**src/rtl/simon_input_capture.sv**
```systemverilog
// Simon player input path: debounces one-hot colour buttons, hands each
// accepted colour to the controller and packs the entries into a pattern word.
module simon_input_capture #(
   parameter int DEBOUNCE_CYCLES = 4,
   parameter int MAX_LEN         = 8
) (
   input  logic                   clk,
   input  logic                   resetn,
   input  logic                   start,
   input  logic [3:0]             level,
   input  logic [3:0]             btn,
   input  logic                   color_ready,
   output logic [1:0]             color_out,
   output logic                   color_valid,
   output logic [2*MAX_LEN-1:0]   pattern_out,
   output logic [3:0]             count,
   output logic                   busy,
   output logic                   done,
   output logic                   err_multi
);

   localparam int DW = (DEBOUNCE_CYCLES > 1) ? $clog2(DEBOUNCE_CYCLES) : 1;
   localparam logic [DW-1:0] DB_LAST = DW'(DEBOUNCE_CYCLES - 1);
   localparam logic [3:0] MAX_L = 4'(MAX_LEN);

   typedef enum logic [2:0] {
      IDLE,
      WAIT_PRESS,
      DEBOUNCE,
      EMIT,
      WAIT_RELEASE,
      DONE
   } state_t;

   state_t               state_q, state_d;
   logic [3:0]           btn_q, btn_d;
   logic [1:0]           code_q, code_d;
   logic [1:0]           color_q, color_d;
   logic [DW-1:0]        cnt_q, cnt_d;
   logic [2*MAX_LEN-1:0] pat_q, pat_d;
   logic [3:0]           count_q, count_d;
   logic [3:0]           lvl_q, lvl_d;
   logic                 err_q, err_d;

   logic       one_hot;
   logic [1:0] enc;
   logic [3:0] lvl_clamp;

   assign one_hot   = (btn != 4'd0) && ((btn & (btn - 4'd1)) == 4'd0);
   // Valid for one-hot input only; B=00, G=01, R=10, Y=11.
   assign enc       = {btn[3] | btn[2], btn[3] | btn[1]};
   assign lvl_clamp = (level > MAX_L) ? MAX_L : level;

   always_comb begin
      state_d = state_q;
      btn_d   = btn_q;
      code_d  = code_q;
      color_d = color_q;
      cnt_d   = cnt_q;
      pat_d   = pat_q;
      count_d = count_q;
      lvl_d   = lvl_q;
      err_d   = 1'b0;
      case (state_q)
         IDLE, DONE: begin
            if (start) begin
               pat_d   = '0;
               count_d = 4'd0;
               lvl_d   = lvl_clamp;
               state_d = (lvl_clamp == 4'd0) ? DONE : WAIT_PRESS;
            end
         end
         WAIT_PRESS: begin
            if (one_hot) begin
               btn_d   = btn;
               code_d  = enc;
               cnt_d   = '0;
               state_d = DEBOUNCE;
            end else if (btn != 4'd0) begin
               err_d   = 1'b1;
               state_d = WAIT_RELEASE;
            end
         end
         DEBOUNCE: begin
            if (btn == btn_q) begin
               if (cnt_q == DB_LAST) begin
                  color_d = code_q;
                  state_d = EMIT;
               end else begin
                  cnt_d = cnt_q + 1'b1;
               end
            end else begin
               state_d = WAIT_PRESS;
            end
         end
         EMIT: begin
            if (color_ready) begin
               for (int k = 0; k < MAX_LEN; k++) begin
                  if (count_q == 4'(k)) pat_d[2*k +: 2] = code_q;
               end
               count_d = count_q + 4'd1;
               state_d = WAIT_RELEASE;
            end
         end
         WAIT_RELEASE: begin
            if (btn == 4'd0)
               state_d = (count_q == lvl_q) ? DONE : WAIT_PRESS;
         end
         default: state_d = IDLE;
      endcase
   end

   always_ff @(posedge clk) begin
      if (!resetn) begin
         state_q <= IDLE;
         btn_q   <= 4'd0;
         code_q  <= 2'd0;
         color_q <= 2'd0;
         cnt_q   <= '0;
         pat_q   <= '0;
         count_q <= 4'd0;
         lvl_q   <= 4'd0;
         err_q   <= 1'b0;
      end else begin
         state_q <= state_d;
         btn_q   <= btn_d;
         code_q  <= code_d;
         color_q <= color_d;
         cnt_q   <= cnt_d;
         pat_q   <= pat_d;
         count_q <= count_d;
         lvl_q   <= lvl_d;
         err_q   <= err_d;
      end
   end

   assign color_out   = color_q;
   assign color_valid = (state_q == EMIT);
   assign pattern_out = pat_q;
   assign count       = count_q;
   assign busy        = (state_q != IDLE) && (state_q != DONE);
   assign done        = (state_q == DONE);
   assign err_multi   = err_q;

endmodule
```
**config.mk**
```make
export PLATFORM = ihp-sg13g2
export DESIGN_NAME = simon_input_capture
export DESIGN_NICKNAME = d
export VERILOG_FILES = /design/src/rtl/simon_input_capture.sv
export SDC_FILE = /design/constraint.sdc
export NUM_CORES = 1
export LEC_CHECK = 0
export BUFFER_PORTS_ARGS = -buffer_cell sg13g2_buf_1
export CORE_UTILIZATION = 55
export DETAILED_ROUTE_END_ITERATION = 10
export HOLD_SLACK_MARGIN = 0.03
export PLACE_DENSITY = 0.79
export SYNTH_ARGS = -nofsm -noshare
export SYNTH_HDL_FRONTEND = slang
export SYNTH_SLANG_ARGS = --single-unit
```
**constraint.sdc**
```tcl
create_clock -name clk -period 2.5 [get_ports clk]
set_clock_uncertainty 0.1 [all_clocks]
set_input_delay 0.375 -clock clk [delete_from_list [all_inputs] [get_ports clk]]
set_output_delay 0.375 -clock clk [all_outputs]
set_load 0.05 [all_outputs]
```
==> results by group, run 1 <==
Status
  • Status: finished, final reports clean

Clocking
  • Post-CTS Setup Inserts: 0
  • CTS Sinks: 38
  • H-tree lvl count: 3
  • Post-CTS sizing: 0
  • Root buf cell: buf_4
  • CTS tree: done
  • CTS Buffer Depth: 2
  • Worst-Skew Late Latency: 0.22 ns
  • Hold_buf cts: 0
  • CTS buffer count: 9
  • Clock-pin slew on the worst setup and hold paths: 0.04 ns

Setup path
  • Launching point of the worst reg2reg path: state_q[2]
  • Crit path from: state_q[0]
  • Worst setup SP type: flop
  • CP max FO: 6
  • CP endpoint kind: output port
  • FF-to-FF path depth: 7
  • Crit path kind: reg -> out
  • CP arrival: 1.09 ns
  • CP required: 2.03 ns

Cells and area
  • Ratio of cells with drive above 1 in the final layout: 0.0680
  • Synthesis-to-layout area growth: 14.3%
  • Final #Nets: 365
  • Antenna diode count: 0

Pwr
  • Pwr/cell area: 334 nW/µm²
  • Final Power: 1.59 mW
  • P_leak: 165 nW
  • Max VDD drop: 4.40 mV

STA
  • Slew headroom: 0.906
  • RSZ-0062 raised after global routing: false
  • Setup ws final: 0.931 ns
  • Max Slew Vio Count: 0
  • Sum Neg Setup Slack: 0 ns
  • Worst-Margin Slew: 0.235 ns
  • Tmin final: 1.57 ns
  • Max-fanout violation count: 0
  • Setup violators final: 0
  • Final Cycle Share: 0.628
  • Endpoints failing hold: 0
  • Highest clock rate: 0.637 GHz
  • Final hold slack: 0.207 ns

Place
  • Number of I/O port buffers: 37
  • RePlAce Congestion: 0.464
  • DP Worst Slack: 0.957 ns
  • Post-DP HPWL: 5910 µm

Floorplanning
  • Total core area: 7190 µm²
  • Die area: 14,900 µm²
  • # Taps: 0
  • Ports: 38
  • Chip Width: 122 µm
  • Core Rows: 22
  • Initial Util: 0.580
  • Die H: 122 µm

Synthesis
  • Top-area cell type share of the netlist area: 0.447
  • Top cells by area, synth: dfrbpq_1, a21oi_1, o21ai_1
  • Seq/Total Area, Yosys: 0.447
  • Mapped cell area: 4170 µm²
  • Synth top cells by count: a21oi_1, dfrbpq_1, o21ai_1
  • Most common cell in the netlist: a21oi_1
  • Synth unique cells: 37
  • Post-synthesis cell count: 266
  • Avg Cell Area, Syn: 15.7 µm²
  • Synth Register Bits: 38
  • Syn. warnings: 1
  • Top_reg_cell synth: dfrbpq_1
  • Synth area leader: dfrbpq_1

Drt
  • Pre-antenna DRT Iters: 4
  • Final wirelength: 7460 µm
  • DRT antenna net count: 0
  • Residual DRC count: 0
  • Drt wl/cell: 21.1 µm
  • DR vias: 2,052
  • Vias per cell: 5.81
  • Iter 0 DRT Violations: 105

Global route
  • Grt total ovfl: 0
  • Initial antenna violation count: 0
  • Vias in the first global route: 2,140
  • Total GRT Usage: 0.0738
  • First-pass GRT wire length: 12,300 µm
  • Largest net degree at the start of global routing: 9

Hold path
  • Worst hold path type: reg -> reg
  • Worst hold path stage count: 2
  • Hold wc startpoint: pattern_out[2]

Job
  • Max-cap check violation count: 0
-- where the power goes --
group          switching, mW  internal (mW)
clock network          0.135          0.134
logic                  0.284          0.145
registers             0.0172          0.875
total                  0.436           1.15
-- logic make-up after synthesis --
| logic type | synth area share |
|---|---|
| AO/OA/AOI/OAI | 0.203 |
| other | 0.00174 |
| flip-flops | 0.447 |
| AND/OR/NAND/NOR | 0.233 |
| buffers and inverters | 0.0623 |
| XOR/XNOR | 0.0314 |
| multiplexers | 0.0218 |
-- metal layers --
| layer | track usage | part of all wire | wire length (µm) |
|---|---|---|---|
| Metal5 | 0 | 0 | 0 |
| Metal4 | 0 | 0.024 | 179 |
| Metal3 | 0.112 | 0.44 | 3260 |
| Metal2 | 0.193 | 0.54 | 4020 |
-- worst paths after layout --
path                                        to  slack [ns]
worst max-delay path                      busy        0.93
worst min-delay path            pattern_out[2]        0.21
worst max register to register  pattern_out[3]        1.05
worst min register to register  pattern_out[2]        0.21
-- worst max-delay path, cell delays in order (launching register included) --
cell and delay [ns]:
dfrbpq_1 0.20, buf_1 0.13, or2_1 0.11, a21o_1 0.19, buf_1 0.24
-- layout by cell type (no fill, tap or decap), types with 2 or more instances in the layout --
master,instances
a22oi_1,2
mux2_1,5
a21oi_1,42
nand2_2,2
dfrbpq_1,38
nor2b_2,2
nand3_1,19
nor3_1,4
o21ai_1,35
inv_1,8
a21oi_2,2
nand2_1,14
nor2_1,14
xor2_1,9
nor3_2,2
or2_1,3
a221oi_1,3
tiehi,38
nor2b_1,7
a21o_1,3
buf_4,9
buf_1,56
nor4_1,4
or4_1,3
and2_1,13
nand3b_1,3
nor4_2,2
nand2b_1,4
-- per-stage QoR --
step                area (µm²)  instances   util
floorplan                 4430        303      -
global placement          4620        342  0.643
detailed placement        4620        342  0.643
CTS                       4760        353  0.663
global route              4760        353  0.663
finish                    4760        353  0.663
-- cell type report --
class                   count  area (µm²)
fillers                   397        2420
tie cells                  38         276
repair buffers             56         406
clock inverters             2        10.9
multi-input cells         203        2040
clock buffers               9         131
inverters                   7        39.9
flip-flops and latches     38        1860
-- flip-flops by register name (all words and copies together) (netlist names) --
| register | cells |
|---|---|
| btn_q | 4 |
| cnt_q | 2 |
| code_q | 2 |
| color_out | 2 |
| count | 4 |
| err_multi | 1 |
| lvl_q | 4 |
| pattern_out | 16 |
| state_q | 3 |
No activity file was read; power rests on OpenSTA's default activity.
==> run 2: changes to the inputs <==
==> constraint.sdc (replaced) <==
create_clock -name clk -period 1.5 [get_ports clk]
set_clock_uncertainty 0.1 [all_clocks]
set_input_delay 0.225 -clock clk [delete_from_list [all_inputs] [get_ports clk]]
set_output_delay 0.225 -clock clk [all_outputs]
set_load 0.05 [all_outputs]
==> results by group, run 2 (synthesis results as in run 1) <==
Clocking
  • Hold_buf cts: 0 (unchanged)
  • Worst-Skew Late Latency: 0.23 ns (about the same)
  • CTS Buffer Depth: 2 (unchanged)
  • Root buf cell: buf_4
  • CTS buffer count: 9 (unchanged)
  • CTS tree: done
  • H-tree lvl count: 3 (unchanged)
  • CTS Sinks: 38 (unchanged)
  • Clock-pin slew on the worst setup and hold paths: 0.04 ns (about the same)

STA
  • Final Cycle Share: 0.934
  • Slew headroom: 0.904 (-0.00201)
  • Tmin final: 1.40 ns
  • Setup violators final: 0 (unchanged)
  • Sum Neg Setup Slack: 0 ns (unchanged)
  • Worst-Margin Slew: 0.240 ns (+0.00503 ns)
  • RSZ-0062 raised after global routing: false
  • Highest clock rate: 0.714 GHz
  • Max Slew Vio Count: 0 (unchanged)
  • Max-fanout violation count: 0 (unchanged)
  • Endpoints failing hold: 0 (unchanged)

Setup path
  • Cell breakdown of the critical path: buf_2, buf_1, buf_2, and2_1, buf_2
  • CP arrival: 1.08 ns (about the same)
  • Worst setup SP type: flop
  • CP max FO: 8 (+2)
  • CP required: 1.17 ns (-0.86 ns)
  • CP endpoint kind: output port
  • Max stage delay cell, worst path: dfrbpq_2
  • FF-to-FF path depth: 6 (-1)
  • Most frequent CP cell: buf_2
  • Slowest stage delay, CP: 0.23 ns (about the same)
  • Crit path kind: reg -> out

Hold path
  • Worst hold path stage count: 3 (+1)
  • Worst hold path type: in -> reg

Drt
  • Residual DRC count: 0 (unchanged)
  • Iter 0 DRT Violations: 125 (+19%)
  • Drt wl/cell: 20.6 µm (-2.7%)
  • DR vias: 2,059 (+0.34%)
  • Final wirelength: 7300 µm (-2.1%)
  • Vias per cell: 5.80 (-0.22%)
  • Pre-antenna DRT Iters: 4 (unchanged)
  • DRT antenna net count: 0 (unchanged)

Pwr
  • Pwr/cell area: 555 nW/µm² (+66%)
  • Clock power frac: 0.170 (about the same)
  • Switching part of the total: 0.271 (-0.00290)
  • Switching power: 724 µW (+66%)
  • Max VDD drop: 3.71 mV (-16%)
  • Sequential power share: 0.566 (+0.005)
  • Power Internal: 1.94 mW (+68%)
  • P_leak: 163 nW (-1.0%)
  • Combinational fraction of design power: 0.264 (-0.005)

Floorplanning
  • Initial Util: 0.580 (unchanged)
  • Ports: 38 (unchanged)
  • Core Rows: 22 (unchanged)
  • Die area: 14,900 µm² (unchanged)
  • Chip Width: 122 µm (unchanged)
  • # Taps: 0 (unchanged)
  • Die H: 122 µm (unchanged)
  • Total core area: 7190 µm² (unchanged)

Place
  • RePlAce Congestion: 0.471 (+1.5%)
  • Post-DP HPWL: 5720 µm (-3.2%)
  • Number of I/O port buffers: 37 (unchanged)
  • Post-DP Area: 4660 µm² (+0.79%)

Global route
  • Most Crowded Layer GR: Metal2
  • Grt Metal4 use: 0 (unchanged)
  • First-pass GRT wire length: 11,800 µm (-4.6%)
  • Metal2 Use GR: 0.178 (-0.0154)
  • Vias in the first global route: 2,090 (-2.3%)
  • Initial antenna violation count: 0 (unchanged)
  • Largest net degree at the start of global routing: 9 (unchanged)
  • Grt total ovfl: 0 (unchanged)
  • Metal3 Resource Use GR: 0.114 (+0.00222)
  • Total GRT Usage: 0.0710 (-0.00273)

Cells and area
  • Commonest non-fill, non-tap cell in the layout: buf_1
  • Ratio of cells with drive above 1 in the final layout: 0.0901 (+0.0222)
  • Largest register FFs: 16 (unchanged)
  • Multi-input gate area: 2040 µm² (unchanged)
  • Register area: 1870 µm² (+0.19%)
  • Final #Nets: 367 (+0.55%)
  • Final instance area: 4810 µm² (+0.91%)
  • Synthesis-to-layout area growth: 15.4%
  • Fillers: 392 (-1.3%)
  • Antenna diode count: 0 (unchanged)
  • Most frequent cells in the layout: buf_1, a21oi_1, tiehi

Job
  • Max-cap check violation count: 0 (unchanged)

Status
  • Status: finished, final reports clean
## run 2: area by class of cell
| type | count | share of cell area |
|---|---|---|
| multi-input combinational | 203 | 0.424 |
| sequential | 38 | 0.388 |
| timing repair buffer | 58 | 0.0929 |
| tie | 38 | 0.0574 |
| clock buffer | 9 | 0.0272 |
| inverter | 7 | 0.00831 |
| clock inverter | 2 | 0.00227 |
## run 2: worst max-delay path, delay by kind of cell (launching register included)
family | cells | cell delay, ns
flops | 1 | 0.23
simple gates | 1 | 0.10
buf+inv | 4 | 0.52
## run 2: routing by layer
layer | vias to the layer above | routed length (µm)
Metal4 | 0 | 138
Metal3 | 35 | 3330
Metal2 | 917 | 3830
Metal1 | 1107 | -
Metal5 | - | 0
## run 2: metrics by stage
| step | power, mW | util | hold WS, ns | std cells | setup slack [ns] |
|---|---|---|---|---|---|
| after floorplan | 2.16 | - | 0.173 | 303 | 0.286 |
| after global placement | 2.20 | 0.648 | 0.193 | 344 | 0.188 |
| after detailed placement | 2.22 | 0.648 | 0.198 | 344 | 0.135 |
| after CTS | 2.67 | 0.668 | 0.0852 | 355 | 0.00996 |
| after global routing | 2.81 | 0.669 | 0.0814 | 355 | 0.00213 |
| final | 2.67 | 0.669 | 0.0942 | 355 | 0.0985 |
## run 2: worst paths after layout
check                                       to  startpoint  slack [ns]
worst min register to register        cnt_q[0]    cnt_q[0]        0.21
worst max-delay path                      done  state_q[0]         0.1
worst min-delay path                  lvl_q[2]    level[2]        0.09
worst max register to register  pattern_out[5]  state_q[2]        0.22
## run 2: what timing repair did
item                                   CTS  global route
setup endpoints to repair                1             2
gates cloned                             0             0
setup buffers                            0             0
endpoints found under the hold margin    0             0
gates resized for setup                  1             3
## run 2: power by group through the flow
stage                     registers [mW]  logic, mW  clock network, mW
final                               1.51      0.705              0.454
after global routing                1.52      0.779              0.510
after CTS                           1.50      0.698              0.469
after detailed placement            1.52      0.693                  0
after global placement              1.52      0.682                  0
after floorplan                     1.51      0.647                  0
==> run 3: changes to the inputs <==
--- a/config.mk
+++ b/config.mk
@@ -8,7 +8,7 @@
 export BUFFER_PORTS_ARGS = -buffer_cell sg13g2_buf_1
 export CORE_UTILIZATION = 55
 export DETAILED_ROUTE_END_ITERATION = 10
-export HOLD_SLACK_MARGIN = 0.03
+export HOLD_SLACK_MARGIN = 0.08
 export PLACE_DENSITY = 0.79
 export SYNTH_ARGS = -nofsm -noshare
 export SYNTH_HDL_FRONTEND = slang
==> constraint.sdc (replaced) <==
create_clock -name clk -period 1.44 [get_ports clk]
set_clock_uncertainty 0.1 [all_clocks]
set_input_delay 0.216 -clock clk [delete_from_list [all_inputs] [get_ports clk]]
set_output_delay 0.216 -clock clk [all_outputs]
set_load 0.05 [all_outputs]
==> results by group, run 3 (synthesis results as in run 1) <==
Clocking
  • CTS Sinks: 38 (unchanged)
  • Clock-pin slew on the worst setup and hold paths: 0.04 ns (about the same)
  • CTS buffer count: 9 (unchanged)
  • Worst-Skew Late Latency: 0.22 ns (about the same)
  • Hold_buf cts: 0 (unchanged)
  • CTS Buffer Depth: 2 (unchanged)
  • Root buf cell: buf_4
  • CTS tree: done
  • H-tree lvl count: 3 (unchanged)

Setup path
  • Slowest stage delay, CP: 0.23 ns (about the same)
  • Cell breakdown of the critical path: nor2b_2, nand2_2, inv_2, buf_2, buf_8
  • CP required: 1.12 ns (-0.05 ns)
  • Worst setup SP type: flop
  • Max stage delay cell, worst path: dfrbpq_1
  • FF-to-FF path depth: 7 (+1)
  • CP Depth: 5 (unchanged)
  • CP endpoint kind: output port
  • CP arrival: 1.02 ns (-0.06 ns)
  • Crit path from: state_q[1]
  • Launching point of the worst reg2reg path: state_q[0]
  • Crit path kind: reg -> out
  • CP max FO: 8 (unchanged)
  • Buffers and inverters on the worst path: 3 (-1)
  • Critical path's top delay family: buffers and inverters

Floorplanning
  • # Taps: 0 (unchanged)
  • Total core area: 7190 µm² (unchanged)
  • Ports: 38 (unchanged)
  • Initial Util: 0.580 (unchanged)
  • Die H: 122 µm (unchanged)
  • Core Rows: 22 (unchanged)
  • Die area: 14,900 µm² (unchanged)
  • Chip Width: 122 µm (unchanged)

Global route
  • First-pass GRT wire length: 12,500 µm (+6.3%)
  • Vias in the first global route: 2,098 (+0.38%)
  • Largest net degree at the start of global routing: 9 (unchanged)
  • Total GRT Usage: 0.0755 (+0.00448)
  • Grt total ovfl: 0 (unchanged)
  • Initial antenna violation count: 0 (unchanged)

STA
  • Final Cycle Share: 0.928
  • Setup violators final: 0 (unchanged)
  • Max-fanout violation count: 0 (unchanged)
  • Max Slew Vio Count: 0 (unchanged)
  • Sum Neg Setup Slack: 0 ns (unchanged)
  • Tmin final: 1.34 ns
  • Endpoints failing hold: 0 (unchanged)
  • Slew headroom: 0.907 (+0.00225)
  • Worst-Margin Slew: 0.234 ns (-0.00564 ns)
  • Highest clock rate: 0.748 GHz

Cells and area
  • Synthesis-to-layout area growth: 16.5%
  • Antenna diode count: 0 (unchanged)
  • Fillers: 381 (-2.8%)
  • Most frequent cells in the layout: buf_1, a21oi_1, dfrbpq_1, tiehi, o21ai_1
  • Commonest non-fill, non-tap cell in the layout: buf_1
  • Ratio of cells with drive above 1 in the final layout: 0.0924 (+0.00230)
  • Largest register FFs: 16 (unchanged)
  • Final #Nets: 369 (+0.54%)

Drt
  • DR vias: 2,047 (-0.58%)
  • Pre-antenna DRT Iters: 4 (unchanged)
  • Iter 0 DRT Violations: 130 (+4.0%)
  • Residual DRC count: 0 (unchanged)
  • Drt wl/cell: 21.4 µm (+4.3%)
  • Final wirelength: 7650 µm (+4.8%)
  • DRT antenna net count: 0 (unchanged)
  • Vias per cell: 5.73 (-1.1%)

Pwr
  • Switching power: 769 µW (+6.2%)
  • Switching part of the total: 0.271 (-0.000578)
  • Clock power frac: 0.165 (-0.005)
  • Max VDD drop: 6.33 mV (+71%)
  • Combinational fraction of design power: 0.284 (+0.020)
  • P_leak: 163 nW (+0.13%)
  • Sequential power share: 0.551 (-0.015)
  • Pwr/cell area: 585 nW/µm² (+5.4%)
  • Power Internal: 2.07 mW (+6.5%)
  • Final Power: 2.84 mW (+6.4%)

Hold path
  • Worst hold path type: in -> reg
  • Hold wc startpoint: level[2]
  • Worst hold path stage count: 3 (unchanged)

Status
  • Status: finished, final reports clean

Place
  • RePlAce Congestion: 0.471 (about the same)
  • Number of I/O port buffers: 37 (unchanged)
  • Post-DP HPWL: 6080 µm (+6.3%)

Job
  • Max-cap check violation count: 0 (unchanged)
run 3: changes by cell type in the layout (fill, tap and decap cells not counted), sizes merged:
cell  change
buf       +2
run 3: power by group through the flow:
stage               Sequential (mW)  Combinational [mW]  Clock (mW)
floorplan                      1.58               0.674           0
global placement               1.58               0.769           0
detailed placement             1.58               0.786           0
CTS                            1.56               0.790       0.483
global route                   1.57               0.890       0.524
finish                         1.56               0.806       0.470
run 3: worst reg2reg max path, delay by kind of cell (launching register included):
family | cells | stage delay, ns
buf+inv | 3 | 0.37
simple gates | 3 | 0.34
flops | 1 | 0.24
compound gates | 1 | 0.14
run 3: worst paths after layout:
check / to / slack (ns)
worst max-delay path: color_valid / 0.10
worst min-delay path: lvl_q[2] / 0.09
worst max register to register: state_q[2] / 0.13
worst min register to register: pattern_out[2] / 0.21
run 3: repair_timing:
action,in CTS,in global routing
endpoints found under the setup margin,0,3
resized for setup,0,2
hold endpoints to repair,0,0
setup buffers,0,2
run 3: through the flow:
| stage | cell area (µm²) | cells | setup slack (ns) | hold WS (ns) | utilization |
|---|---|---|---|---|---|
| floorplan | 4430 | 303 | 0.226 | 0.173 | - |
| global placement | 4690 | 344 | 0.162 | 0.194 | 0.653 |
| detailed placement | 4690 | 344 | 0.129 | 0.199 | 0.653 |
| finish | 4850 | 357 | 0.104 | 0.0904 | 0.675 |
| global route | 4850 | 357 | -0.00109 | 0.0858 | 0.675 |
| CTS | 4830 | 355 | 0.0582 | 0.0854 | 0.673 |
run 3: layout make-up:
cell class,instances,area (µm²),share of cell area
multi-input cells,203,2040,0.420
clock inverters,2,10.9,0.00224
repair buffers,60,495,0.102
clock buffers,9,131,0.0269
tie cells,38,276,0.0568
flip-flops and latches,38,1860,0.384
inverters,7,39.9,0.00823
run 3: metal layers:
layer,track usage,wire length [µm],vias up
Metal3,0.115,3350,42
Metal1,-,-,1111
Metal2,0.196,4150,894
Metal5,0,0,-
Metal4,0,154,0
